`src/rtl/vc_tdm_arbiter_if.sv`:
```
// Request/grant bundle between three requesters, the TDM arbiter and the shared port.
// The arbiter takes the slave view; requesters and the downstream port take the master view.
interface vc_tdm_arbiter_if;
   logic       in0_domain;
   logic       in1_domain;
   logic       in2_domain;
   logic       req0;
   logic       req1;
   logic       req2;
   logic       gnt0;
   logic       gnt1;
   logic       gnt2;
   logic       out_val;
   logic       out_rdy;
   logic [1:0] out_sel;
   logic       out_domain;
   logic       slot_start;

   modport master (
      output in0_domain, in1_domain, in2_domain, req0, req1, req2, out_rdy,
      input  gnt0, gnt1, gnt2, out_val, out_sel, out_domain, slot_start
   );

   modport slave (
      input  in0_domain, in1_domain, in2_domain, req0, req1, req2, out_rdy,
      output gnt0, gnt1, gnt2, out_val, out_sel, out_domain, slot_start
   );
endinterface

```
`src/rtl/vc_tdm_arbiter.sv`:
```
// Fixed-schedule TDM arbiter: three requesters share one downstream port, each owning
// every third slot, so one domain's traffic never shifts another domain's grant timing.
module vc_tdm_arbiter #(
   parameter int unsigned SLOT_CYCLES = 4
) (
   input  logic            clk,
   input  logic            rst,
   vc_tdm_arbiter_if.slave bus
);
   localparam int unsigned CNT_W = (SLOT_CYCLES > 2) ? $clog2(SLOT_CYCLES) : 1;
   localparam logic [CNT_W-1:0] CNT_LAST = CNT_W'(SLOT_CYCLES - 1);

   typedef enum logic {
      ST_OPEN = 1'b0,
      ST_USED = 1'b1
   } state_e;

   state_e           state_q;
   state_e           state_d;
   logic [1:0]       owner_q;
   logic [1:0]       owner_d;
   logic [CNT_W-1:0] cnt_q;
   logic [CNT_W-1:0] cnt_d;
   logic             guard;
   logic             owner_req;
   logic             owner_dom;
   logic             out_val;
   logic             fire;

   always_ff @(posedge clk or posedge rst) begin
      if (rst) begin
         state_q <= ST_OPEN;
         owner_q <= 2'd0;
         cnt_q   <= '0;
      end else begin
         state_q <= state_d;
         owner_q <= owner_d;
         cnt_q   <= cnt_d;
      end
   end

   always_comb begin
      state_d   = state_q;
      owner_d   = owner_q;
      cnt_d     = cnt_q + CNT_W'(1);
      owner_req = 1'b0;
      owner_dom = bus.in0_domain;

      // Only the slot owner's request is ever sampled; other requesters cannot reach its grant.
      case (owner_q)
         2'd0: begin owner_req = bus.req0; owner_dom = bus.in0_domain; end
         2'd1: begin owner_req = bus.req1; owner_dom = bus.in1_domain; end
         2'd2: begin owner_req = bus.req2; owner_dom = bus.in2_domain; end
         default: begin owner_req = 1'b0; owner_dom = bus.in0_domain; end
      endcase

      guard   = (cnt_q == CNT_LAST);
      out_val = !rst && (state_q == ST_OPEN) && !guard && owner_req;
      fire    = out_val && bus.out_rdy;

      if (guard) begin
         cnt_d   = '0;
         state_d = ST_OPEN;
         owner_d = (owner_q == 2'd2) ? 2'd0 : owner_q + 2'd1;
      end else if (fire) begin
         state_d = ST_USED;
      end

      // Unreachable owner value recovers on the very next edge.
      if (owner_q == 2'd3) begin
         owner_d = 2'd0;
      end
   end

   assign bus.out_val    = out_val;
   assign bus.gnt0       = fire && (owner_q == 2'd0);
   assign bus.gnt1       = fire && (owner_q == 2'd1);
   assign bus.gnt2       = fire && (owner_q == 2'd2);
   assign bus.out_sel    = owner_q;
   assign bus.out_domain = owner_dom;
   assign bus.slot_start = !rst && (cnt_q == '0);
endmodule

```
`src/flat_wrapper.sv`:
```
// flat-port wrapper written by rule: the top's interface ports become plain ports
module vc_tdm_arbiter_flat 
#(
   parameter int unsigned SLOT_CYCLES = 4
)
  (clk, rst, bus_in0_domain, bus_in1_domain, bus_in2_domain, bus_req0, bus_req1, bus_req2, bus_out_rdy, bus_gnt0, bus_gnt1, bus_gnt2, bus_out_val, bus_out_sel, bus_out_domain, bus_slot_start);
  vc_tdm_arbiter_if bus_i ();
  input  logic clk;
  input  logic rst;
  input wire logic [$bits(bus_i.in0_domain)-1:0] bus_in0_domain;
  input wire logic [$bits(bus_i.in1_domain)-1:0] bus_in1_domain;
  input wire logic [$bits(bus_i.in2_domain)-1:0] bus_in2_domain;
  input wire logic [$bits(bus_i.req0)-1:0] bus_req0;
  input wire logic [$bits(bus_i.req1)-1:0] bus_req1;
  input wire logic [$bits(bus_i.req2)-1:0] bus_req2;
  input wire logic [$bits(bus_i.out_rdy)-1:0] bus_out_rdy;
  output wire logic [$bits(bus_i.gnt0)-1:0] bus_gnt0;
  output wire logic [$bits(bus_i.gnt1)-1:0] bus_gnt1;
  output wire logic [$bits(bus_i.gnt2)-1:0] bus_gnt2;
  output wire logic [$bits(bus_i.out_val)-1:0] bus_out_val;
  output wire logic [$bits(bus_i.out_sel)-1:0] bus_out_sel;
  output wire logic [$bits(bus_i.out_domain)-1:0] bus_out_domain;
  output wire logic [$bits(bus_i.slot_start)-1:0] bus_slot_start;
  assign bus_i.in0_domain = bus_in0_domain;
  assign bus_i.in1_domain = bus_in1_domain;
  assign bus_i.in2_domain = bus_in2_domain;
  assign bus_i.req0 = bus_req0;
  assign bus_i.req1 = bus_req1;
  assign bus_i.req2 = bus_req2;
  assign bus_i.out_rdy = bus_out_rdy;
  assign bus_gnt0 = bus_i.gnt0;
  assign bus_gnt1 = bus_i.gnt1;
  assign bus_gnt2 = bus_i.gnt2;
  assign bus_out_val = bus_i.out_val;
  assign bus_out_sel = bus_i.out_sel;
  assign bus_out_domain = bus_i.out_domain;
  assign bus_slot_start = bus_i.slot_start;
  vc_tdm_arbiter #(.SLOT_CYCLES(SLOT_CYCLES)) u_core (.clk(clk), .rst(rst), .bus(bus_i));
endmodule
```
`config.mk`:
```
export PLATFORM = asap7
export DESIGN_NAME = vc_tdm_arbiter_flat
export DESIGN_NICKNAME = d
export VERILOG_FILES = /design/src/rtl/vc_tdm_arbiter_if.sv /design/src/rtl/vc_tdm_arbiter.sv /design/src/flat_wrapper.sv
export SDC_FILE = /design/constraint.sdc
export NUM_CORES = 1
export LEC_CHECK = 0
export BUFFER_PORTS_ARGS = -buffer_cell BUFx2_ASAP7_75t_R
export CAP_MARGIN = 25
export CORE_AREA = 1 1 5.1 5.3
export CORNER = BC
export DETAILED_ROUTE_END_ITERATION = 7
export DIE_AREA = 0 0 6.1 6.3
export GPL_ROUTABILITY_DRIVEN = 0
export GPL_TIMING_DRIVEN = 0
export HOLD_SLACK_MARGIN = 3.0
export PLACE_DENSITY = 0.61
export SYNTH_ARGS = -nofsm -noshare
export SYNTH_HDL_FRONTEND = slang
export SYNTH_SLANG_ARGS = --single-unit
```
`constraint.sdc`:
```
# times in ps, capacitances in fF
create_clock -name clk -period 160 [get_ports clk]
set_clock_uncertainty 5 [all_clocks]
set_input_delay 8 -clock clk [delete_from_list [all_inputs] [get_ports clk]]
set_output_delay 8 -clock clk [all_outputs]
set_load 5 [all_outputs]
```
# [Word-level counts from Yosys, hierarchy flattened]
# Index checks and enable logic that the tools add are counted.
[totals] reg_bits=5 out_inout_bits=8 inputBits=9
[op_classes] mux=8 bitwise=1 eq_ne=4 reduce_logical=14 n_addsub=2
[ops] cell="$logic_and 1x1->1" n=8
[ops] cell="$mux 2" n=4
[ops] cell="$eq 2x2->1 const B" n=3
[ops] cell="$add 2x1->2 const B" n=2
[ops] cell="$logic_not 2->1" n=2
[ops] cell="$reduce_bool 2->1" n=2
[ops] cell="$pmux 1 s3" n=1
[ops] cell="$eq 2x1->1 const B" n=1
[ops] cell="$logic_not 1->1" n=2
[ops] cell="$mux 1" n=2
[ops] cell="$pmux 1 s2" n=1
[ops] cell="$not 1->1" n=1

# [Logic depth before layout (Yosys ltp)]
# Gate-level depths: netlist of run 1.
[logic_depth] word_depth=7 mapped_depth=5

# [Worst setup path before layout of run 1]
# OpenSTA, ideal clock, no wires.
[synth_timing] path_type="reg-to-output" startpoint="reg u_core.cnt_q[0]" endpoint="out bus_gnt1" path_slack_ps=-9.0 path_buffers=0 arrival_ps=156.0 stages_incl_launch_ff=5 cell_sequence="DFFASRHQNx1 > NOR2x2 > OR4x2 > NOR2x2 > AND4x2"
[synth_between] elab_chain_len=6
[synth_rtl] item="start, declared" line="vc_tdm_arbiter.sv:22" text="logic [CNT_W-1:0] cnt_q;"
[synth_rtl] item="start signal, assigned" line="vc_tdm_arbiter.sv:38" text="cnt_q <= cnt_d;"
[synth_rtl] item="$eq 2x2->1" line="vc_tdm_arbiter.sv:57" text="guard = (cnt_q == CNT_LAST);"
[synth_rtl] item="$logic_not 1->1" line="vc_tdm_arbiter.sv:58" text="out_val = !rst && (state_q == ST_OPEN) && !guard && owner_req;"
[synth_rtl] item="$logic_and 1x1->1 (2 in series)" line="vc_tdm_arbiter.sv:58"
[synth_rtl] item="net bus_out_val" line="flat_wrapper.sv:20" text="output wire logic [$bits(bus_i.out_val)-1:0] bus_out_val;"
[synth_rtl] item="$logic_and 1x1->1" line="vc_tdm_arbiter.sv:59" text="fire = out_val && bus.out_rdy;"
[synth_rtl] item="$logic_and 1x1->1" line="vc_tdm_arbiter.sv:77" text="assign bus.gnt1 = fire && (owner_q == 2'd1);"
[synth_rtl] item="end, declared" line="flat_wrapper.sv:18" text="output wire logic [$bits(bus_i.gnt1)-1:0] bus_gnt1;"
# The timed path passes the listed nets, and every way through them passes these cells.

# [Worst setup path in the final report of run 1]
[layout_timing] startpoint="reg u_core.owner_q[0], in the netlist u_core.bus.out_sel[0]" endpoint="out bus_gnt1"
[layout_between] elab_chain_len=5
[layout_rtl] item="start, declared" line="vc_tdm_arbiter.sv:20" text="logic [1:0] owner_q;"
[layout_rtl] item="start signal, assigned" line="vc_tdm_arbiter.sv:37" text="owner_q <= owner_d;"
[layout_rtl] item="$eq 2x2->1 (tied with other cells)" line="vc_tdm_arbiter.sv:50" text="case (owner_q)"
[layout_rtl] item="$pmux 1 s3" line="vc_tdm_arbiter.sv:50"
[layout_rtl] item="$logic_and 1x1->1" line="vc_tdm_arbiter.sv:58"
[layout_rtl] item="$logic_and 1x1->1" line="vc_tdm_arbiter.sv:59"
[layout_rtl] item="$logic_and 1x1->1 *" line="vc_tdm_arbiter.sv:77"
# Mark *: on every way between the ends. The rest lies on a longest branch, timed or not.

==> results of run 1 <==
## layout by cell type, fill, tap and decap left out
cell         instances
BUFx2               18
NOR2x1               2
AND5x2               1
AND3x1               2
BUFx3               10
NOR2x2               2
OA211x2              3
INVx1                6
OR4x2                2
AND4x2               1
BUFx6f               4
XOR2x2               1
XNOR2x2              1
TIEHIx1              5
AND2x2               1
INVx2                1
AOI21x1              3
DFFASRHQNx1          5
AND5x1               1
AO21x1               2
NAND2x1              2
## per-layer routing
metal | global-route usage (%) | routed length [um]
M7 | 0 | 0
M6 | 0 | 0
M5 | 2.72 | 8
M4 | 1.95 | 9
M3 | 7.57 | 53
M2 | 7.64 | 39
## power by group
part,switching (mW),internal (mW)
Sequential,0.000360,0.0312
Clock,0.0192,0.0327
Combinational,0.0112,0.0108
## path summary, 6_finish.rpt
path	start	to
setup / recovery	u_core.bus.out_sel[0]	bus_gnt1
hold / removal	bus_out_rdy	u_core.state_q
setup reg to reg	u_core.bus.out_sel[0]	u_core.state_q
hold reg to reg	u_core.state_q	u_core.state_q
max in group asynchronous	rst	u_core.cnt_q[1]
min in group asynchronous	rst	u_core.state_q
## what timing repair did
item                       CTS  global route
setup endpoints to repair    5             5
gates resized for setup     10             0
pin swaps                    3             0
hold endpoints to repair     6             0
setup buffers                8             0
hold buffers                 2             0
## registers in the layout, summed over array words and instances, names as in the netlist
signal and cells:
u_core.bus.out_sel 2, u_core.cnt_q 2, u_core.state_q 1
## layout make-up
cell class / instances / share of cell area, %
clock buffer: 4 / 3.26
sequential: 5 / 21.2
inverter: 7 / 3.59
timing repair buffer: 26 / 24.5
buffer: 2 / 3.26
multi-input combinational: 24 / 32.0
tie: 5 / 2.45
tap: 30 / 9.79
## worst max-delay path, delay by kind of cell, from the launching register on
kind            cells  cell delay, ps
flops               1              41
buf+inv             2              29
compound gates      1               7
simple gates        3              66
## kinds of logic after synthesis
kind of cell    synth area share (%)
simple gates                    28.5
buf+inv                         11.5
compound gates                  16.8
flops                           36.3
xor+xnor                        6.15
other cells                    0.838
## per-stage QoR
step	total power, mW	hold slack (ps)	setup WS, ps	util, %
2_1_floorplan	0.0439	0.575	-7.35	-
3_3_place_gp	0.0516	13.9	-15.1	45.3
3_5_place_dp	0.0516	14.0	-15.5	45.3
4_1_cts	0.105	3.30	-24.4	54.5
5_1_grt	0.109	3.88	-29.0	54.5
6_report	0.105	3.42	-24.4	54.5
==> results.txt, run 1 <==
DRT Pass-1 Iters - 2
WP data required - 147 ps
Fillcell total - 106
Distinct cells, synth - 17
Die area - 38.4 um2
CP endpoint kind - primary output
DP Cell Count - 89
Failing checks - negative setup slack
Top cell type's share of synthesized area - 36.3%
Hold crit path type - input port to flop
Max-cap violation count - 0
Vias in the first global route - 482
Unrepaired setup endpoints after global routing - yes
Status - finished with violations
Crit-path cells - BUFx6f, AOI21x1, OR4x2, NOR2x2, AND4x2, BUFx6f
Final period util - 115%
Fraction of final layout cells sized beyond drive strength 1 - 61.6%
Rows - 15
Commonest cells post-synth - INVx1, DFFASRHQNx1, AOI21x1, OA211x2
GRT Residual Overflow - 0
Cell depth of the worst flop-to-flop path - 4
Remaining DRCs - 0
Final Instance Area - 8.94 um2
Worst setup path class - flop to primary output
Die Y - 6.30 um
Avg WL per Cell - 1.07 um
Clock sink count - 5
CP max FO - 4
Num CTS Buffers - 3
Rel. slew slack - 88.2%
Pin count of the biggest net entering global routing - 11
Area of the multi-input gates - 2.86 um2
Core ar. - 16.4 um2
Syn Area/Cell - 0.134 um2
Register area - 1.90 um2
Nets - 83
Area Growth Syn to Fin - 71.2%
Initial Util - 31.8%
First-pass GRT wire length - 190 um
Final min period - 184 ps
Die width - 6.10 um
Total wire length - 110 um
Vias/cell - 4.64
IO buf count - 16
Synth area leader - DFFASRHQNx1
Worst path most repeated cell - BUFx6f
Most frequent cell after synthesis - INVx1
Share of synthesized registers carrying an async set or reset - 100%
Cell chosen for the clock root - BUFx2
Clock H-tree levels - 1
Total GRT Usage - 4.03%
Clock tree buffer depth - 2
Crit start category - flop
R2R Setup Slk - 12 ps
F_max - 5420 MHz
Seq cells post-synth - 5
Yosys warning total - 1
Hold depth - 4
Clock Latency Late Sink - 26 ps
Synth Cell Area - 5.22 um2
Peak supply drop - 1940 uV
# diodes - 0
# setup viols final - 5
Critical Path AT - 171 ps
Placed Area - 7.44 um2
Cells after synthesis - 39
CP max-delay cell - DFFASRHQNx1
Largest stage delay, worst path - 41 ps
PwrDens - 11800 nW/um2
Hpwl dp - 80.5 um
Post-synthesis sequential area ratio - 36.3%
Synth top area cells - DFFASRHQNx1, AOI21x1, OA211x2
Via count - 478
CTS tree - built
PnR worst setup slack - -24.4 ps
Ports - 17
Total Neg Setup Slack - -81.6 ps
Static Leak - 5.79 nW
Clock transition at path regs - 9 ps
Post-route ant nets - 0
Main synth FF type - DFFASRHQNx1
Slew Limit Fails - 0
Actual slew at the worst max-slew pin - 37.8 ps
Non-Filler Instances - 103
Starting DRT DRC Count - 15
Final Hold Fails - 0
No activity file was read; power rests on OpenSTA's default activity.
==> inputs of run 2 (changes only) <==
--- a/config.mk
+++ b/config.mk
@@ -6,15 +6,15 @@
 export NUM_CORES = 1
 export LEC_CHECK = 0
 export BUFFER_PORTS_ARGS = -buffer_cell BUFx2_ASAP7_75t_R
-export CAP_MARGIN = 25
+export CAP_MARGIN = 20
 export CORE_AREA = 1 1 5.1 5.3
 export CORNER = BC
 export DETAILED_ROUTE_END_ITERATION = 7
 export DIE_AREA = 0 0 6.1 6.3
 export GPL_ROUTABILITY_DRIVEN = 0
-export GPL_TIMING_DRIVEN = 0
 export HOLD_SLACK_MARGIN = 3.0
 export PLACE_DENSITY = 0.61
+export SLEW_MARGIN = 20
 export SYNTH_ARGS = -nofsm -noshare
 export SYNTH_HDL_FRONTEND = slang
 export SYNTH_SLANG_ARGS = --single-unit
==> run 2 against run 1 <==
  * The run still ends with negative setup slack unresolved
  * Cell count rose by 1.9%
  * Register-to-register slack got worse by 8 ps
  * Sequential power barely moved
  * Global-route usage barely moved
  * First-iteration DRC count fell by 33%
  * Combinational power rose by 9.5%
  * Non-clock buffer count rose by 2
  * Critical path depth did not move
  * Worst setup slack got worse by 1.0 ps
  * Clock-buffer cell count did not move
  * Core utilization fell by 0.71 points
  * Critical path type unchanged
  * Critical endpoint unchanged
  * Largest cell class unchanged
  * Largest power group unchanged
  * Highest routed layer unchanged
==> results.txt, run 2 (synthesis results as in run 1) <==
# setup viols final - 5
Peak supply drop - 2320 uV
GRT Residual Overflow - 0
Die area - 38.4 um2
Min Hold Slack - 3.35 ps
Core ar. - 16.4 um2
Global-route M4 utilization - 1.38%
Cell chosen for the clock root - BUFx2
Clock transition at path regs - 9 ps
Final Hold Fails - 0
Routing usage on M3 - 7.73%
Nets - 85
Most frequent cells in the layout - BUFx2, BUFx3, INVx1
Failing checks - negative setup slack
Total power - 0.107 mW
Rel. slew slack - 90.9%
Clock tree buffer depth - 2
Most used routing layer - M3
Status - finished with violations
Vias in the first global route - 489
Fraction of final layout cells sized beyond drive strength 1 - 60.0%
R2r startpoint - u_core.bus.out_sel[1]
CP endpoint kind - primary output
Max-cap violation count - 0
Slew Limit Fails - 0
Cell depth of the worst flop-to-flop path - 5
Worst setup path class - flop to primary output
Vias/cell - 4.53
First-pass GRT wire length - 189 um
Num CTS Buffers - 3
CTS tree - built
Post-route ant nets - 0
Pin count of the biggest net entering global routing - 8
CP max FO - 4
Starting DRT DRC Count - 10
Initial Util - 31.8%
Rows - 15
Unrepaired setup endpoints after global routing - yes
Area Growth Syn to Fin - 69.0%
Actual slew at the worst max-slew pin - 29.0 ps
WP data required - 147 ps
Critical Path AT - 172 ps
Hpwl dp - 88 um
Die width - 6.10 um
Hold crit path type - input port to asynchronous set/reset pin
Clock H-tree levels - 1
PnR worst setup slack - -25.4 ps
Avg WL per Cell - 0.981 um
Ports - 17
Clock Latency Late Sink - 26 ps
M2 usage - 7.03%
DRT Pass-1 Iters - 3
RR Endpoint - u_core.state_q
Clock sink count - 5
Static Leak - 5.50 nW
Final min period - 185 ps
Commonest non-fill, non-tap cell in the layout - BUFx2
Crit start category - flop
Pre-CTS setup slack - -0.0920 ps
F_max - 5390 MHz
# diodes - 0
R2R Setup Slk - 4 ps
Remaining DRCs - 0
Total GRT Usage - 4.01%
Via count - 476
Total wire length - 103 um
IO buf count - 16
PwrDens - 12100 nW/um2
Final period util - 116%
Fin util - 53.8%
Die Y - 6.30 um
## run 2: critical path, cell delays in order, from the launching register on
cell         delay (ps)
DFFASRHQNx1          43
BUFx3                18
NAND2x1               6
OA211x2              29
NOR2x2                9
AND4x2               26
BUFx6f               14
## run 2: area by class of cell
type	instances	area (um2)
clock buffers	4	0.292
tie cells	5	0.219
multi-input cells	24	2.68
well taps	30	0.875
repair buffers	30	2.55
flip-flops and latches	5	1.90
fillers	95	7.58
inverters	7	0.306
## run 2: how the worst max path moves through the flow
stage                                from  endpoint  depth (start not counted)
floorplan                 u_core.cnt_q[0]  bus_gnt1                          4
global placement    u_core.bus.out_sel[1]  bus_gnt1                          6
detailed placement  u_core.bus.out_sel[1]  bus_gnt1                          6
CTS                 u_core.bus.out_sel[1]  bus_gnt1                          6
global route        u_core.bus.out_sel[1]  bus_gnt1                          6
finish              u_core.bus.out_sel[1]  bus_gnt1                          6
## run 2: per-layer routing
metal  wire [um]  part of all wire (%)
M2            37                    36
M7             0                     0
M3            51                    50
M4             3                   2.9
M6             0                     0
M5            11                    11
## run 2: power breakdown
group | total (mW) | switching (mW) | internal, mW
registers | 0.0314 | 0.000211 | 0.0312
clock network | 0.0513 | 0.0186 | 0.0327
logic | 0.0241 | 0.0115 | 0.0126
total | 0.107 | 0.0303 | 0.0765
## run 2: repair_timing
| action | in CTS | in global routing |
|---|---|---|
| endpoints found under the hold margin | 6 | 0 |
| gates resized for setup | 6 | 3 |
| endpoints found under the setup margin | 5 | 6 |
| setup buffers | 2 | 1 |
| hold buffers | 2 | 0 |
| pin swaps | 3 | 1 |
## run 2: stage by stage
| stage | instance area (um2) | cells | TNS [ps] |
|---|---|---|---|
| after floorplan | 5.39 | 43 | -7.35 |
| after global placement | 7.93 | 96 | 0 |
| after detailed placement | 7.93 | 96 | -0.0920 |
| after CTS | 8.66 | 104 | -71.4 |
| after global routing | 8.82 | 105 | -100 |
| final | 8.82 | 105 | -75.4 |
